This design was run with modified .lib files in place of the original ASAP7 PDK's. Gate delays, capacitances and power were changed (see the excerpt below), so these are not the results of the original ASAP7. The PDK's .lef, .gds and wire RC files are unchanged.

<file path="config.mk">
export PLATFORM = asap7
export DESIGN_NAME = aes_mix_columns_engine
export DESIGN_NICKNAME = d
export VERILOG_FILES = /design/src/rtl/aes_mix_columns_engine.sv
export SDC_FILE = /design/constraint.sdc
export NUM_CORES = 1
export LEC_CHECK = 0
export CAP_MARGIN = 0
export CORE_MARGIN = 0.75
export CORE_UTILIZATION = 50
export CORNER = WC
export DETAILED_ROUTE_END_ITERATION = 10
export DONT_BUFFER_PORTS = 1
export GPL_TIMING_DRIVEN = 0
export PLACE_DENSITY = 0.68
export SYNTH_ARGS = -nofsm -noshare
export SYNTH_HDL_FRONTEND = slang
export SYNTH_SLANG_ARGS = --single-unit
export WC_NLDM_LIB_FILES = /design/modified/asap7sc7p5t_AO_RVT_SS_nldm_211120.lib /design/modified/asap7sc7p5t_INVBUF_RVT_SS_nldm_220122.lib /design/modified/asap7sc7p5t_OA_RVT_SS_nldm_211120.lib /design/modified/asap7sc7p5t_SIMPLE_RVT_SS_nldm_211120.lib /design/modified/asap7sc7p5t_SEQ_RVT_SS_nldm_220123.lib
</file>
<file path="constraint.sdc">
# times in ps, capacitances in fF
create_clock -name clk -period 910 [get_ports clk]
set_clock_uncertainty 20 [all_clocks]
set_input_delay 91 -clock clk [delete_from_list [all_inputs] [get_ports clk]]
set_output_delay 91 -clock clk [all_outputs]
set_load 1 [all_outputs]
</file>
<file path="src/rtl/aes_mix_columns_engine.sv">
// ============================================================================
// aes_mix_columns_engine: AES MixColumns / InvMixColumns, 1/2/4 columns/clk
// Revision 1.0 - initial release
// ============================================================================
`default_nettype none

module aes_mix_columns_engine #(
  parameter int COLS_PER_CYCLE = 1,
  parameter int INV_SUPPORT    = 1
) (
  input  logic         clk,
  input  logic         rst,
  input  logic         in_valid,
  output logic         in_ready,
  input  logic [127:0] in_state,
  input  logic         in_inverse,
  output logic         out_valid,
  input  logic         out_ready,
  output logic [127:0] out_state,
  output logic         busy
);

  typedef enum logic [1:0] {
    IDLE = 2'd0,
    BUSY = 2'd1,
    DONE = 2'd2
  } state_t;

  localparam logic [1:0] C_STEP   = 2'(COLS_PER_CYCLE);
  localparam logic [1:0] C_LAST   = 2'(4 - COLS_PER_CYCLE);
  localparam logic       C_INV_EN = (INV_SUPPORT != 0);

  state_t         state_q, state_d;
  logic [127:0]   src_q, src_d;
  logic [127:0]   res_q, res_d;
  logic           inv_q, inv_d;
  logic [1:0]     col_q, col_d;
  logic [1:0]     idx;

  function automatic logic [7:0] xtime(input logic [7:0] b);
    return {b[6:0], 1'b0} ^ (b[7] ? 8'h1b : 8'h00);
  endfunction

  // Inverse coefficients are composed from 2x/4x/8x multiples:
  // 0e = 8^4^2, 0b = 8^2^1, 0d = 8^4^1, 09 = 8^1.
  function automatic logic [31:0] mix_col(input logic [31:0] col, input logic inv);
    logic [7:0] a  [4];
    logic [7:0] x2 [4];
    logic [7:0] x4 [4];
    logic [7:0] x8 [4];
    logic [7:0] r  [4];
    for (int i = 0; i < 4; i++) begin
      a[i]  = col[31-8*i -: 8];
      x2[i] = xtime(a[i]);
      x4[i] = xtime(x2[i]);
      x8[i] = xtime(x4[i]);
    end
    for (int i = 0; i < 4; i++) begin
      if (inv) begin
        r[i] = (x8[i] ^ x4[i] ^ x2[i])
             ^ (x8[(i+1)%4] ^ x2[(i+1)%4] ^ a[(i+1)%4])
             ^ (x8[(i+2)%4] ^ x4[(i+2)%4] ^ a[(i+2)%4])
             ^ (x8[(i+3)%4] ^ a[(i+3)%4]);
      end else begin
        r[i] = x2[i] ^ (x2[(i+1)%4] ^ a[(i+1)%4]) ^ a[(i+2)%4] ^ a[(i+3)%4];
      end
    end
    return {r[0], r[1], r[2], r[3]};
  endfunction

  always_comb begin
    state_d = state_q;
    src_d   = src_q;
    inv_d   = inv_q;
    col_d   = col_q;
    res_d   = res_q;
    idx     = 2'd0;
    case (state_q)
      IDLE: begin
        if (in_valid) begin
          src_d   = in_state;
          inv_d   = in_inverse & C_INV_EN;
          col_d   = 2'd0;
          state_d = BUSY;
        end
      end
      BUSY: begin
        // Column c occupies bits [127-32c -: 32], i.e. msb index {~c, 5'h1f}.
        for (int g = 0; g < COLS_PER_CYCLE; g++) begin
          idx = col_q + 2'(g);
          res_d[{~idx, 5'h1f} -: 32] = mix_col(src_q[{~idx, 5'h1f} -: 32], inv_q);
        end
        col_d = col_q + C_STEP;
        if (col_q == C_LAST) begin
          state_d = DONE;
        end
      end
      DONE: begin
        if (out_ready) begin
          state_d = IDLE;
        end
      end
      default: state_d = IDLE;
    endcase
  end

  always_ff @(posedge clk or negedge rst) begin
    if (!rst) begin
      state_q <= IDLE;
      src_q   <= '0;
      inv_q   <= 1'b0;
      col_q   <= 2'd0;
      res_q   <= '0;
    end else begin
      state_q <= state_d;
      src_q   <= src_d;
      inv_q   <= inv_d;
      col_q   <= col_d;
      res_q   <= res_d;
    end
  end

  assign in_ready  = (state_q == IDLE);
  assign out_valid = (state_q == DONE);
  assign busy      = (state_q == BUSY);
  assign out_state = res_q;

endmodule

`default_nettype wire

</file>
<file path="asap7_excerpts/config.mk">
# Excerpt of asap7/config.mk
# A value set with ?= is a default, which the design's own settings replace.
export DONT_USE_CELLS          = *x1p*_ASAP7* *xp*_ASAP7*
export DONT_USE_CELLS          += SDF* ICG*
export PLACE_DENSITY ?= 0.60
export MIN_ROUTING_LAYER       ?= M2
export MIN_CLK_ROUTING_LAYER   ?= M4
export MAX_ROUTING_LAYER       ?= M7
</file>
<file path="asap7_excerpts/tech.lef">
# Excerpt of asap7/lef/asap7_tech_1x_201209.lef
LAYER M2
  TYPE ROUTING ;
  DIRECTION HORIZONTAL ;
  WIDTH 0.018 ;
  PITCH 0.045 0.036 ;
END M2
LAYER M3
  TYPE ROUTING ;
  DIRECTION VERTICAL ;
  PITCH 0.036 ;
  WIDTH 0.018 ;
END M3
LAYER M4
  TYPE ROUTING ;
  DIRECTION HORIZONTAL ;
  PITCH 0.048 ;
  WIDTH 0.024 ;
END M4
LAYER M5
  TYPE ROUTING ;
  DIRECTION VERTICAL ;
  PITCH 0.048 ;
  WIDTH 0.024 ;
END M5
LAYER M6
  TYPE ROUTING ;
  DIRECTION HORIZONTAL ;
  PITCH 0.064 ;
  WIDTH 0.032 ;
END M6
LAYER M7
  TYPE ROUTING ;
  DIRECTION VERTICAL ;
  PITCH 0.064 ;
  WIDTH 0.032 ;
  TYPE ROUTING ;
  DIRECTION VERTICAL ;
END M7
# Excerpt of asap7/lef/asap7sc7p5t_28_R_1x_220121a.lef
SITE asap7sc7p5t
  CLASS CORE ;
  SIZE 0.054 BY 0.270 ;
END asap7sc7p5t
</file>
<file path="asap7_excerpts/setRC.tcl">
# Excerpt of asap7/setRC.tcl
# kohm/um and fF/um, for estimates until the routed wires are extracted.
set_layer_rc -layer M2 -resistance 4.62311E-02 -capacitance 1.84542E-01
set_layer_rc -layer M3 -resistance 3.63251E-02 -capacitance 1.53955E-01
set_layer_rc -layer M4 -resistance 2.03083E-02 -capacitance 1.89434E-01
set_layer_rc -layer M5 -resistance 1.93005E-02 -capacitance 1.71593E-01
set_layer_rc -layer M6 -resistance 1.18619E-02 -capacitance 1.76146E-01
set_layer_rc -layer M7 -resistance 1.25311E-02 -capacitance 1.47030E-01
set_wire_rc -signal -resistance 3.23151E-02 -capacitance 1.73323E-01
set_wire_rc -clock -resistance 5.13971E-02 -capacitance 1.44549E-01
</file>
<file path="asap7_excerpts/modified/cells.lib">
/* Modified .lib (not the original ASAP7 values) */
/* An excerpt, not the whole library; the values are the modified ones that the flow read. It holds,
   for a selection of cell families, the type with the most instances after synthesis (run 1). It
   also covers part of the worst setup path after layout (run 1). Delay tables are given for some
   arcs of that path, cut to the rows and columns near its slews and loads. Where several tables fit
   an arc's edges, the slowest sets its delay; tables that set no delay on this path are left out.
   Further tables are examples, with their first few index points only. Units and nominal
   conditions, the same in each file, are given once. Everything else is left out. */
/* /design/modified/asap7sc7p5t_AO_RVT_SS_nldm_211120.lib (modified) */
library (asap7sc7p5t_AO_RVT_SS_nldm_211120) {
  delay_model : table_lookup;
  capacitive_load_unit (1,ff);
  leakage_power_unit : "1pW";
  time_unit : "1ps";
  voltage_unit : "1V";
  nom_voltage : 0.63;
  lu_table_template (delay_template_7x7_x1) {
    variable_1 : input_net_transition;
    variable_2 : total_output_net_capacitance;
  }
  power_lut_template (power_template_7x7_x1) {
    variable_1 : input_transition_time;
    variable_2 : total_output_net_capacitance;
  }
  cell (AO21x1_ASAP7_75t_R) {
    area : 0.08748;
    leakage_power () {
      value : 1340.28;
    }
    pin (Y) {
      direction : output;
      function : "(A1 * A2) + (B)";
      timing () {
        related_pin : "A1";
        timing_sense : positive_unate;
        timing_type : combinational;
        cell_rise (delay_template_7x7_x1) {
          index_1 ("10, 20, 40");
          index_2 ("0.72, 1.44");
          values ( \
            "20.8864, 25.117", \
            "22.853, 27.056", \
            "26.3797, 30.6353" \
          );
        }
      }
      internal_power () {
        related_pin : "B";
        when : "(!A1 * !A2)";
        rise_power (power_template_7x7_x1) {
          index_1 ("5, 10, 20");
          index_2 ("0.72, 1.44");
          values ( \
            "0.0842187, 0.0869815", \
            "0.0817792, 0.0846489", \
            "0.0772939, 0.079833" \
          );
        }
      }
    }
    pin (A1) {
      direction : input;
      capacitance : 0.463055;
    }
    pin (A2) {
      direction : input;
      capacitance : 0.475427;
    }
    pin (B) {
      direction : input;
      capacitance : 0.476227;
    }
  }
}
/* /design/modified/asap7sc7p5t_INVBUF_RVT_SS_nldm_220122.lib (modified) */
library (asap7sc7p5t_INVBUF_RVT_SS_nldm_211120) {
  lu_table_template (delay_template_7x7_x1) {
    variable_1 : input_net_transition;
    variable_2 : total_output_net_capacitance;
  }
  cell (BUFx2_ASAP7_75t_R) {
    area : 0.0729;
    leakage_power () {
      value : 2017.91;
    }
    pin (Y) {
      direction : output;
      function : "A";
      timing () {
        related_pin : "A";
        timing_sense : positive_unate;
        timing_type : combinational;
        cell_fall (delay_template_7x7_x1) {
          index_1 ("40, 80");
          index_2 ("5.76, 11.52, 23.04");
          values ( \
            "54.0897, 68.8719, 97.773", \
            "66.1493, 81.1675, 110.032" \
          );
        }
      }
    }
    pin (A) {
      direction : input;
      capacitance : 0.47611;
    }
  }
  cell (INVx1_ASAP7_75t_R) {
    area : 0.04374;
    leakage_power () {
      value : 799.089;
    }
    pin (Y) {
      direction : output;
      function : "!A";
      timing () {
        related_pin : "A";
        timing_sense : negative_unate;
        timing_type : combinational;
        cell_rise (delay_template_7x7_x1) {
          index_1 ("5, 10, 20");
          index_2 ("0.72, 1.44");
          values ( \
            "11.5258, 16.963", \
            "13.5784, 19.0531", \
            "17.6436, 23.2334" \
          );
        }
      }
    }
    pin (A) {
      direction : input;
      capacitance : 0.711882;
    }
  }
}
/* /design/modified/asap7sc7p5t_OA_RVT_SS_nldm_211120.lib (modified) */
library (asap7sc7p5t_OA_RVT_SS_nldm_211120) {
  lu_table_template (delay_template_7x7_x1) {
    variable_1 : input_net_transition;
    variable_2 : total_output_net_capacitance;
  }
  cell (OA211x2_ASAP7_75t_R) {
    area : 0.11664;
    leakage_power () {
      value : 2289.61;
    }
    pin (Y) {
      direction : output;
      function : "(A1 * B * C) + (A2 * B * C)";
    }
    pin (A1) {
      direction : input;
      capacitance : 0.420842;
    }
    pin (A2) {
      direction : input;
      capacitance : 0.447705;
    }
    pin (B) {
      direction : input;
      capacitance : 0.339396;
    }
    pin (C) {
      direction : input;
      capacitance : 0.348895;
    }
  }
  cell (OA21x2_ASAP7_75t_R) {
    area : 0.10206;
    pin (Y) {
      direction : output;
      function : "(A1 * B) + (A2 * B)";
      timing () {
        related_pin : "A2";
        timing_sense : positive_unate;
        timing_type : combinational;
        cell_rise (delay_template_7x7_x1) {
          index_1 ("20, 40, 80");
          index_2 ("1.44, 2.88, 5.76, 11.52");
          values ( \
            "22.0316, 25.7089, 32.1748, 44.2875", \
            "26.0764, 29.7378, 36.1828, 48.261", \
            "32.3267, 36.0537, 42.6362, 54.7766" \
          );
        }
      }
    }
    pin (A1) {
      direction : input;
      capacitance : 0.477095;
    }
    pin (A2) {
      direction : input;
      capacitance : 0.504919;
    }
    pin (B) {
      direction : input;
      capacitance : 0.494395;
    }
  }
}
/* /design/modified/asap7sc7p5t_SIMPLE_RVT_SS_nldm_211120.lib (modified) */
library (asap7sc7p5t_SIMPLE_RVT_SS_nldm_211120) {
  lu_table_template (delay_template_7x7_x1) {
    variable_1 : input_net_transition;
    variable_2 : total_output_net_capacitance;
  }
  power_lut_template (power_template_7x7_x1) {
    variable_1 : input_transition_time;
    variable_2 : total_output_net_capacitance;
  }
  cell (AND2x2_ASAP7_75t_R) {
    area : 0.08748;
    leakage_power () {
      value : 2484.31;
    }
    pin (Y) {
      direction : output;
      function : "(A * B)";
      timing () {
        related_pin : "A";
        timing_sense : positive_unate;
        timing_type : combinational;
        cell_rise (delay_template_7x7_x1) {
          index_1 ("5, 10, 20");
          index_2 ("1.44, 2.88");
          values ( \
            "30.0315, 36.0531", \
            "31.5449, 37.5635", \
            "34.325, 40.3249" \
          );
        }
      }
    }
    pin (A) {
      direction : input;
      capacitance : 0.353522;
    }
    pin (B) {
      direction : input;
      capacitance : 0.387407;
    }
  }
  cell (NAND2x1_ASAP7_75t_R) {
    area : 0.08748;
    leakage_power () {
      value : 1019.9;
    }
    pin (Y) {
      direction : output;
      function : "(!A) + (!B)";
      timing () {
        related_pin : "A";
        timing_sense : negative_unate;
        timing_type : combinational;
        cell_rise (delay_template_7x7_x1) {
          index_1 ("5, 10");
          index_2 ("0.72, 1.44, 2.88");
          values ( \
            "9.05772, 11.9298, 17.5529", \
            "10.0526, 12.9494, 18.5959" \
          );
        }
      }
    }
    pin (A) {
      direction : input;
      capacitance : 1.04514;
    }
    pin (B) {
      direction : input;
      capacitance : 1.04462;
    }
  }
  cell (NOR2x1_ASAP7_75t_R) {
    area : 0.08748;
    leakage_power () {
      value : 1176.7;
    }
    pin (Y) {
      direction : output;
      function : "(!A * !B)";
      timing () {
        related_pin : "B";
        timing_sense : negative_unate;
        timing_type : combinational;
        cell_rise (delay_template_7x7_x1) {
          index_1 ("10, 20");
          index_2 ("2.88, 5.76, 11.52");
          values ( \
            "20.9523, 34.9127, 62.8583", \
            "23.272, 37.2349, 64.972" \
          );
        }
      }
    }
    pin (A) {
      direction : input;
      capacitance : 0.855587;
    }
    pin (B) {
      direction : input;
      capacitance : 0.869645;
    }
  }
  cell (OR3x1_ASAP7_75t_R) {
    area : 0.08748;
    leakage_power () {
      value : 1333.93;
    }
    pin (Y) {
      direction : output;
      function : "(A) + (B) + (C)";
      timing () {
        related_pin : "A";
        timing_sense : positive_unate;
        timing_type : combinational;
        cell_rise (delay_template_7x7_x1) {
          index_1 ("5, 10");
          index_2 ("0.72, 1.44, 2.88");
          values ( \
            "20.0208, 25.0928, 34.8118", \
            "21.8358, 26.9328, 36.6975" \
          );
        }
      }
    }
    pin (A) {
      direction : input;
      capacitance : 0.620572;
    }
    pin (B) {
      direction : input;
      capacitance : 0.57732;
    }
    pin (C) {
      direction : input;
      capacitance : 0.577909;
    }
  }
  cell (TIEHIx1_ASAP7_75t_R) {
    area : 0.04374;
    leakage_power () {
      value : 1.28651;
    }
    pin (H) {
      direction : output;
      function : "1";
    }
  }
  cell (XNOR2x2_ASAP7_75t_R) {
    area : 0.16038;
    leakage_power () {
      value : 2492.77;
    }
    pin (Y) {
      direction : output;
      function : "(A * B) + (!A * !B)";
      timing () {
        related_pin : "A";
        timing_sense : negative_unate;
        timing_type : combinational;
        when : "!B";
        cell_fall (delay_template_7x7_x1) {
          index_1 ("80, 160");
          index_2 ("1.44, 2.88");
          values ( \
            "81.5757, 88.0074", \
            "96.4404, 102.813" \
          );
        }
      }
      timing () {
        related_pin : "B";
        timing_sense : negative_unate;
        timing_type : combinational;
        when : "!A";
        cell_rise (delay_template_7x7_x1) {
          index_1 ("10, 20, 40");
          index_2 ("1.44, 2.88");
          values ( \
            "50.3913, 56.4144", \
            "53.798, 59.8118", \
            "60.2661, 66.2901" \
          );
        }
      }
      internal_power () {
        related_pin : "B";
        when : "!A";
        rise_power (power_template_7x7_x1) {
          index_1 ("5, 10, 20");
          index_2 ("1.44, 2.88");
          values ( \
            "0.387133, 0.392656", \
            "0.38359, 0.388997", \
            "0.380096, 0.385535" \
          );
        }
      }
    }
    pin (A) {
      direction : input;
      capacitance : 0.84806;
    }
    pin (B) {
      direction : input;
      capacitance : 0.807264;
    }
  }
}
/* /design/modified/asap7sc7p5t_SEQ_RVT_SS_nldm_220123.lib (modified) */
library (asap7sc7p5t_SEQ_RVT_SS_nldm_220123) {
  lu_table_template (delay_template_7x7) {
    variable_1 : input_net_transition;
    variable_2 : total_output_net_capacitance;
  }
  power_lut_template (passive_power_template_7x1) {
    variable_1 : input_transition_time;
  }
  cell (DFFASRHQNx1_ASAP7_75t_R) {
    area : 0.37908;
    leakage_power () {
      value : 4204.61;
    }
    pin (QN) {
      direction : output;
      function : "IQN";
      timing () {
        related_pin : "CLK";
        timing_sense : non_unate;
        timing_type : rising_edge;
        cell_fall (delay_template_7x7) {
          index_1 ("10, 20, 40, 80");
          index_2 ("2.88, 5.76, 11.52");
          values ( \
            "98.3475, 117.446, 147.859", \
            "101.773, 120.88, 151.274", \
            "108.203, 127.297, 157.723", \
            "118.482, 137.595, 168.027" \
          );
        }
      }
    }
    pin (CLK) {
      direction : input;
      capacitance : 0.48606;
      internal_power () {
        when : "(!D * !RESETN * !SETN * !QN)";
        rise_power (passive_power_template_7x1) {
          index_1 ("5, 10, 20");
          values ( \
            "0.303543, 0.301295, 0.297735" \
          );
        }
      }
    }
    pin (D) {
      direction : input;
      capacitance : 0.591148;
    }
    pin (RESETN) {
      direction : input;
      capacitance : 0.788508;
    }
    pin (SETN) {
      direction : input;
      capacitance : 1.14958;
    }
    ff (IQN,IQNN) {
      clear : "!SETN";
      clocked_on : "CLK";
      next_state : "!D";
      preset : "!RESETN";
    }
  }
}
</file>
(results with the modified .lib)
## The excerpt's cells in the synthesized netlist (run 1)

Instances and area:

| cell type | number | area (µm²) |
|---|---|---|
| DFFASRHQNx1 | 261 | 98.940 |
| AO21x1 | 248 | 21.695 |
| XNOR2x2 | 174 | 27.906 |
| AND2x2 | 172 | 15.047 |
| INVx1 | 162 | 7.086 |
| NOR2x1 | 160 | 13.997 |
| BUFx2 | 69 | 5.030 |
| OA211x2 | 54 | 6.299 |
| NAND2x1 | 47 | 4.112 |
| OA21x2 | 23 | 2.347 |
| OR3x1 | 10 | 0.875 |
| TIEHIx1 | 1 | 0.044 |
| other types (26) | 281 | 47.239 |
| all cells | 1662 | 250.616 |

## Worst setup path after layout (run 1), arc by arc

With extracted wires. A load is pins plus wire; the timer also models wire resistance, so a delay can differ from the table's value at that load.

| launch | value |
|---|---|
| path type | register to register |
| launch clock arrival | 127.8 ps |

Arc by arc:

| cell type | arc | edge in and out | wire delay to the input (ps) | slew at the input (ps) | output load (fF) | cell delay (ps) | arrival at the output (ps) |
|---|---|---|---|---|---|---|---|
| DFFASRHQNx1 | CLK to QN | rise to fall | 0.0 | 25.1 | 5.02 | 117.0 | 244.8 |
| BUFx2 | A to Y | fall to fall | 0.7 | 78.5 | 9.66 | 74.3 | 319.9 |
| BUFx2 | A to Y | fall to fall | 1.0 | 62.3 | 11.75 | 74.1 | 394.9 |
| OA211x2 | C to Y | fall to fall | 4.2 | 74.0 | 0.95 | 50.1 | 449.2 |
| NOR2x1 | B to Y | fall to rise | 0.1 | 14.0 | 10.06 | 53.2 | 502.5 |
| XNOR2x2 | A to Y | rise to fall | 7.0 | 121.9 | 0.99 | 87.3 | 596.8 |
| XNOR2x2 | B to Y | fall to rise | 0.1 | 20.8 | 0.92 | 51.9 | 648.8 |
| XNOR2x2 | B to Y | rise to fall | 0.1 | 20.4 | 1.83 | 66.2 | 715.0 |
| XOR2x2 | B to Y | fall to rise | 0.1 | 24.0 | 1.57 | 63.4 | 778.5 |
| XNOR2x1 | B to Y | rise to rise | 0.2 | 23.8 | 0.55 | 36.6 | 815.3 |
| OA21x2 | A2 to Y | rise to rise | 0.0 | 25.4 | 3.07 | 26.9 | 842.3 |
| AO21x1 | A1 to Y | rise to rise | 0.7 | 21.0 | 0.91 | 24.1 | 867.0 |

| end of the path | value |
|---|---|
| data arrival time | 867.1 ps |
| data required time | 987.2 ps |
| slack | 120.1 ps |

(results with the modified .lib)
==> metrics, run 1 <==
status finished, final reports clean; DR iter-0 viols 339; Clock Latency Late Sink 134 ps; most common cell after layout, fill and taps aside BUFx2; M3 WL post-DR 3.61 mm; area growth from synthesis to layout 21.3%; area fraction of the dominant cell type after synthesis 39.5%; sequential element share of the synthesized area 39.5%; Synth area leader DFFASRHQNx1; RePlAce Congestion 0.605; CTS Buf Count 17; total grt overflow 0; fin area 304 um2; worst setup margin 120 ps; CTS Buffer Depth 3; Final Hold Fails 0; Final Cycle Share 86.8%; drt drc 0; Mapped Area 251 um2; TritonCTS clock tree built; Detailed Routing Iterations Pass 1 5; top cells by area, synth DFFASRHQNx1 39%, XNOR2x2 11%, AO21x1 8.7%; ant diodes 0; synth unique cells 38; vias in the first global route 16,700; DP Cell Count 2,086; die height 23.9 um; final setup fails 0; row count 82; kind of critical path reg2reg; worst endpoint data arrival time 867 ps; Worst Setup Start Kind flip-flop; Post-Route WL 6.80 mm; critical path peak fanout 10; dpl hpwl 5.00 mm; RSZ-0062 raised after global routing false; Core ar. 495 um2; H-tree Lvls 1; CTS clock-pin slew for the worst setup and hold paths 27 ps; Final ANT Viol Nets 0; pin count of the biggest net entering global routing 262; Slew headroom 32.0%; commonest cells after routing, fill and taps aside 466 x BUFx2, 261 x DFFASRHQNx1, 261 x TIEHIx1, 248 x AO21x1, 174 x XNOR2x2; die area 571 um2; I/O Pins 264; post-place setup slack 135 ps; M2 Wirelength 2.24 mm; Sink Count 261; Tot GR Track Use 14.3%; via count 18,300; Placed Area 267 um2; ratio of cells with drive above 1 in the final layout 46.1%; Setup Buffers After CTS 0; Max Slew Vio Count 0; Critical Path RT 987 ps; root buffer cell BUFx8; hold crit path type in2reg; max-cap violations 0; PortBufs 0; YS warnings 1; measured slew at the worst slew-check pin 217 ps; Gate Count Post-Synth 1,662; first-pass GRT wire length 9.94 mm; starting density of the core 50.6%; chip width 23.9 um; Final #Nets 2,475; Max Fclk 1.27 GHz; Synth Register Bits 261; Avg Cell Area, Syn 0.151 um2; M4 routed WL 764 um; fin crit period 790 ps; Crit. End Element flip-flop; fin cells 2,517; Wirelength per Cell 2.70 um; setup TNS 0 ps; vias per cell 7.28
cell type report:
| cell class | count | area [um2] |
|---|---|---|
| plain buffers | 90 | 8.59 |
| clock buffers | 23 | 5.76 |
| clock inverters | 7 | 0.773 |
| fillers | 2441 | 191 |
| inverters | 164 | 7.25 |
| multi-input cells | 1146 | 136 |
| flip-flops and latches | 261 | 98.9 |
| well taps | 164 | 4.78 |
| tie cells | 261 | 11.4 |
| repair buffers | 401 | 30.6 |
Yosys cell counts (all sizes together):
master / instances
AND3: 10
OR4: 3
TIEHI: 1
AND4: 1
BUF: 90
DFFASRHQN: 261
OR3: 10
NAND3: 3
AO22: 12
AO211: 57
OAI22: 3
XOR2: 41
AO221: 3
AOI22: 1
XNOR2: 217
AO21: 256
OAI21: 4
OR2: 7
NOR2: 165
OA211: 54
INV: 164
NOR3: 2
AOI211: 33
OA21: 23
AOI21: 12
NAND2: 47
AND2: 182
logic make-up (layout without fill, tap and decap cells):
group	Yosys count	in the layout	synth area share (%)
AOI/OAI and AO/OA	458	458	21.9
xor gates and xnor gates	258	258	16.8
buffers and inverters	254	685	6.32
DFF	261	261	39.5
other	1	261	0.0175
and+or+nand+nor	430	430	15.5
worst paths after layout:
check	start	depth (start not counted)	endpoint	slack [ps]
min	in_state[122]	4	src_q[122]	17
min reg2reg	out_state[27]	2	out_state[27]	70
max	col_q[1]	11	out_state[35]	120
min in group asynchronous	rst	4	out_state[120]	20
max in group asynchronous	rst	7	src_q[127]	431
max reg2reg	col_q[1]	11	out_state[35]	120
metrics by stage:
stage	util (%)	hold WS [ps]
finish	61.4	16.6
global route	61.4	11.6
CTS	61.1	10.7
detailed placement	53.9	50.6
global placement	53.9	50.6
floorplan	-	44.7
flip-flops by register name, indices dropped and copies added, names as in the netlist:
signal,cells
out_state,128
src_q,128
col_q,2
state_q,2
inv_q,1
critical path: stages (launching register included):
cell and delay (ps):
DFFASRHQNx1 117, BUFx2 74, BUFx2 74, OA211x2 50, NOR2x1 53, XNOR2x2 87, XNOR2x2 52, XNOR2x2 66
XOR2x2 63, XNOR2x1 37, OA21x2 27, AO21x1 24
what timing repair did:
item                       CTS  global route
hold buffers               395             3
hold endpoints to repair   393            62
setup endpoints to repair    0             0
metal layers:
metal,vias up,GRT usage (%),share of wire (%)
M1,6426,-,-
M2,10200,31.8,33
M3,1502,32.5,53
M4,176,2.85,11
M5,0,1.95,2.8
M6,0,0,0
M7,-,0,0
Power of run 1 is left out: the tool's default activity adds up to more than one toggle a clock period on the data nets, which glitch-free logic cannot reach.
==> run 2: changes to the inputs <==
==> constraint.sdc (replaced) <==
# times in ps, capacitances in fF
create_clock -name clk -period 910 [get_ports clk]
set_clock_uncertainty 20 [all_clocks]
set_input_delay 0 -clock clk [delete_from_list [all_inputs] [get_ports clk]]
set_output_delay 0 -clock clk [all_outputs]
set_load 1 [all_outputs]
(results with the modified .lib)
==> run 2 against run 1 <==
Net effect: cell area rose by 9.5%; non-clock buffer count up 399; core utilization up 5.8 points; die area unchanged; clock-buffer cell count unchanged; first-iteration DRC count rose by 37%; via count is 15% higher; register-to-register slack got worse by 5 ps; worst hold slack worse by 11 ps; setup slack got worse by 4.8 ps; critical path type unchanged; critical endpoint unchanged; largest cell class unchanged; highest routed layer is now M6.
==> metrics, run 2 (synthesis results as in run 1) <==
critical path peak fanout 10; dpl hpwl 5.00 mm; M4 Use GR 3.29%; kind of critical path reg2reg; r2r setup slk 115 ps; via count 21,100; I/O Pins 264; worst reg-to-reg path cell count 13; Final #Nets 2,874; setup TNS 0 ps; Clock Latency Late Sink 135 ps; M2 Wirelength 2.36 mm; hold crit path type in2reg; ant diodes 0; M4 routed WL 1.09 mm; Critical Path RT 983 ps; area of the multi-input gates 136 um2; R2R Path End out_state[35]; global-route layer with the greatest usage M3; measured slew at the worst slew-check pin 219 ps; H-tree Lvls 1; Post-Route WL 8.01 mm; M2 usage 31.8%; Wirelength per Cell 2.75 um; Final Cycle Share 87.3%; status finished, final reports clean; max-cap violations 0; commonest cells after routing, fill and taps aside 865 x BUFx2, 261 x DFFASRHQNx1, 261 x TIEHIx1, 248 x AO21x1, 174 x XNOR2x2; ratio of cells with drive above 1 in the final layout 53.9%; M3 WL post-DR 4.15 mm; Filler cells 2,152; Setup Buffers After CTS 0; Tot GR Track Use 14.5%; Setup crit end out_state[35]; die area 571 um2; starting density of the core 50.6%; Worst Setup Start Kind flip-flop; fin crit period 795 ps; Detailed Routing Iterations Pass 1 4; TritonCTS clock tree built; Core ar. 495 um2; total grt overflow 0; GRT M3 Usage 32.9%; RR Startpoint col_q[0]; PortBufs 0; Hold-fix buffers, CTS 425; worst endpoint data arrival time 867 ps; chip width 23.9 um; vias in the first global route 16,800; pin count of the biggest net entering global routing 244; Final ANT Viol Nets 0; Max Slew Vio Count 0; first-pass GRT wire length 10.1 mm; Crit. End Element flip-flop; CP startpoint col_q[0]; CTS Buffer Depth 3; Sink Count 261; Slew headroom 31.4%; Final Hold Fails 0; drt drc 0; vias per cell 7.23; area growth from synthesis to layout 32.8%; DR iter-0 viols 466; die height 23.9 um; Max Fclk 1.26 GHz; root buffer cell BUFx8; register area 98.9 um2; CTS clock-pin slew for the worst setup and hold paths 27 ps; CTS Buf Count 17; row count 82; RSZ-0062 raised after global routing false; RePlAce Congestion 0.605; final setup fails 0; most common cell after layout, fill and taps aside BUFx2
-- run 2: changes by cell type in the layout (fill, tap and decap cells not counted), sizes merged --
cell / before / now
BUF: 514 / 913
-- run 2: worst max-delay path: stages, from the launching register on --
cell	delay [ps]
DFFASRHQNx1	90
BUFx12f	39
BUFx3	46
BUFx2	72
NAND2x1	18
OA211x2	37
NOR2x1	57
XNOR2x2	88
XNOR2x2	52
XNOR2x2	66
XOR2x2	63
XNOR2x1	37
OA21x2	27
AO21x1	24
-- run 2: metal layers --
metal	vias to the layer above	share of wire (%)
M1	7224	-
M2	11300	30
M3	2177	52
M4	369	14
M5	5	5.0
M6	0	0.012
M7	-	0
-- run 2: final cells by class --
| cell class | count | share of cell area, % |
|---|---|---|
| plain buffers | 90 | 2.58 |
| clock buffers | 23 | 1.73 |
| clock inverters | 7 | 0.232 |
| inverters | 164 | 2.18 |
| multi-input cells | 1146 | 40.8 |
| flip-flops and latches | 261 | 29.7 |
| well taps | 164 | 1.44 |
| tie cells | 261 | 3.43 |
| repair buffers | 800 | 17.9 |
-- run 2: worst min-delay path by stage --
| stage | startpoint | endpoint | slack, ps | cells after the start |
|---|---|---|---|---|
| global placement | rst | out_state[45] | -40 | 0 |
| global route | in_state[95] | src_q[95] | 7 | 7 |
| detailed placement | rst | out_state[45] | -40 | 0 |
| floorplan | rst | col_q[0] | -46 | 0 |
| CTS | in_state[102] | src_q[102] | -103 | 3 |
| finish | in_state[79] | src_q[79] | 6 | 7 |
-- run 2: per-stage QoR --
stage,util (%),cells,hold WS (ps),area (um2),setup slack (ps)
2_1_floorplan,-,1922,-46.3,262,231
3_3_place_gp,53.9,2086,-40.4,267,139
3_5_place_dp,53.9,2086,-40.4,267,135
4_1_cts,61.5,2541,-103,304,129
5_1_grt,67.2,2916,7.20,333,111
6_report,67.2,2916,5.95,333,115
Power of run 2 is left out for the same reason.
==> run 3: changes to the inputs <==
--- a/config.mk
+++ b/config.mk
@@ -5,14 +5,14 @@
 export SDC_FILE = /design/constraint.sdc
 export NUM_CORES = 1
 export LEC_CHECK = 0
+export BUFFER_PORTS_ARGS = -buffer_cell BUFx2_ASAP7_75t_R
 export CAP_MARGIN = 0
 export CORE_MARGIN = 0.75
 export CORE_UTILIZATION = 50
 export CORNER = WC
 export DETAILED_ROUTE_END_ITERATION = 10
-export DONT_BUFFER_PORTS = 1
 export GPL_TIMING_DRIVEN = 0
-export PLACE_DENSITY = 0.68
+export PLACE_DENSITY = 0.72
 export SYNTH_ARGS = -nofsm -noshare
 export SYNTH_HDL_FRONTEND = slang
 export SYNTH_SLANG_ARGS = --single-unit
(results with the modified .lib)
==> run 3 against run 2 <==
Net effect: global-route usage up 0.50 points; register-to-register slack better by 7 ps; maximum frequency up 0.87%; largest cell class unchanged; core utilization up 2.0 points; critical path depth down 2; cell area up 3.0%; critical path type unchanged; critical endpoint is now out_state[99]; first-iteration DRC count up 10%; setup slack better by 6.9 ps.
==> metrics, run 3 (synthesis results as in run 1) <==
Clock Latency Late Sink 132 ps; Max Fclk 1.27 GHz; Final Cycle Share 86.6%; hold crit path type in2async; r2r setup slk 122 ps; CTS clock-pin slew for the worst setup and hold paths 25 ps; area growth from synthesis to layout 36.7%; DR iter-0 viols 514; Detailed Routing Iterations Pass 1 4; Sink Count 261; measured slew at the worst slew-check pin 235 ps; R2R Path End out_state[99]; worst setup margin 122 ps; post-place setup slack 144 ps; final setup fails 0; fin crit period 788 ps; Tot GR Track Use 15.0%; worst endpoint data arrival time 861 ps; critical path peak fanout 10; max-cap violations 0; first-pass GRT wire length 10.6 mm; Crit. End Element flip-flop; kind of critical path reg2reg; worst reg-to-reg path cell count 11; Final #Nets 3,004; Post-Route WL 7.86 mm; status finished, final reports clean; RePlAce Congestion 0.610; root buffer cell BUFx8; chip width 23.9 um; starting density of the core 50.6%; drt drc 0; vias per cell 7.05; RSZ-0062 raised after global routing false; Final ANT Viol Nets 0; most common cell after layout, fill and taps aside BUFx2; via count 21,500; CTS Buffer Depth 3; row count 82; die area 571 um2; ratio of cells with drive above 1 in the final layout 56.0%; worst hold slack 2.88 ps; Wirelength per Cell 2.58 um; total grt overflow 0; Core ar. 495 um2; CTS Buf Count 17; RR Startpoint col_q[1]; TritonCTS clock tree built; H-tree Lvls 1; ant diodes 0; Filler cells 2,231; PortBufs 263; Final Hold Fails 0; setup TNS 0 ps; die height 23.9 um; Max Slew Vio Count 0; Worst Setup Start Kind flip-flop; vias in the first global route 18,400; commonest cells after routing, fill and taps aside 993 x BUFx2, 261 x DFFASRHQNx1, 261 x TIEHIx1, 248 x AO21x1, 174 x XNOR2x2; dpl hpwl 5.10 mm; pin count of the biggest net entering global routing 65; Slew headroom 26.6%; I/O Pins 264; Critical Path RT 983 ps
[run 3: cell count changes in the layout (fill, tap and decap cells not counted), sizes merged]
| cell | delta |
|---|---|
| CKINVDC | -1 |
| BUF | +132 |
| INV | -1 |
[run 3: metal layers]
metal | global-route usage [%] | up-vias | wire (um)
M1 | - | 7491 | -
M2 | 32.6 | 11500 | 2340
M3 | 33.9 | 2147 | 4170
M4 | 3.03 | 306 | 1030
M5 | 3.26 | 2 | 319
M6 | 0 | 0 | 0
M7 | 0 | - | 0
[run 3: worst max-delay path by stage]
stage             start              to  slack, ps
2_1_floorplan  col_q[0]  out_state[123]        231
3_3_place_gp        rst       src_q[76]        -51
3_5_place_dp   col_q[1]   out_state[35]        144
4_1_cts        col_q[1]   out_state[99]        132
5_1_grt        col_q[1]   out_state[99]        107
6_report       col_q[1]   out_state[99]        122
[run 3: timing repair]
item                                   in CTS  in global routing
setup buffers                               0                  0
hold buffers                              478                185
endpoints found under the hold margin     266                 93
[run 3: layout make-up]
| cell class | count | area, um2 | area share, % |
|---|---|---|---|
| Timing Repair Buffer | 930 | 69.4 | 20.3 |
| Clock inverter | 5 | 0.408 | 0.119 |
| Sequential cell | 261 | 98.9 | 28.9 |
| Buffer | 90 | 8.59 | 2.51 |
| Tie cell | 261 | 11.4 | 3.33 |
| Clock buffer | 25 | 5.92 | 1.73 |
| Multi-Input combinational cell | 1146 | 136 | 39.6 |
| Tap cell | 164 | 4.78 | 1.40 |
| Inverter | 164 | 7.25 | 2.12 |
[run 3: through the flow]
stage               instances  util (%)  instance area (um2)
finish                   3046      69.2                  343
CTS                      2861      66.5                  329
global placement         2349      57.8                  286
global route             3046      69.2                  343
detailed placement       2353      58.1                  288
floorplan                1922         -                  262
[run 3: worst max-delay path, cell delays in order (launching register included)]
cell         delay (ps)
DFFASRHQNx1         117
BUFx2                73
BUFx2                75
OA211x2              52
NOR2x1               47
XNOR2x2              83
XNOR2x2              51
XNOR2x2              69
XOR2x2               66
XNOR2x1              37
OA21x2               26
AO21x1               23
Power of run 3 is left out for the same reason.
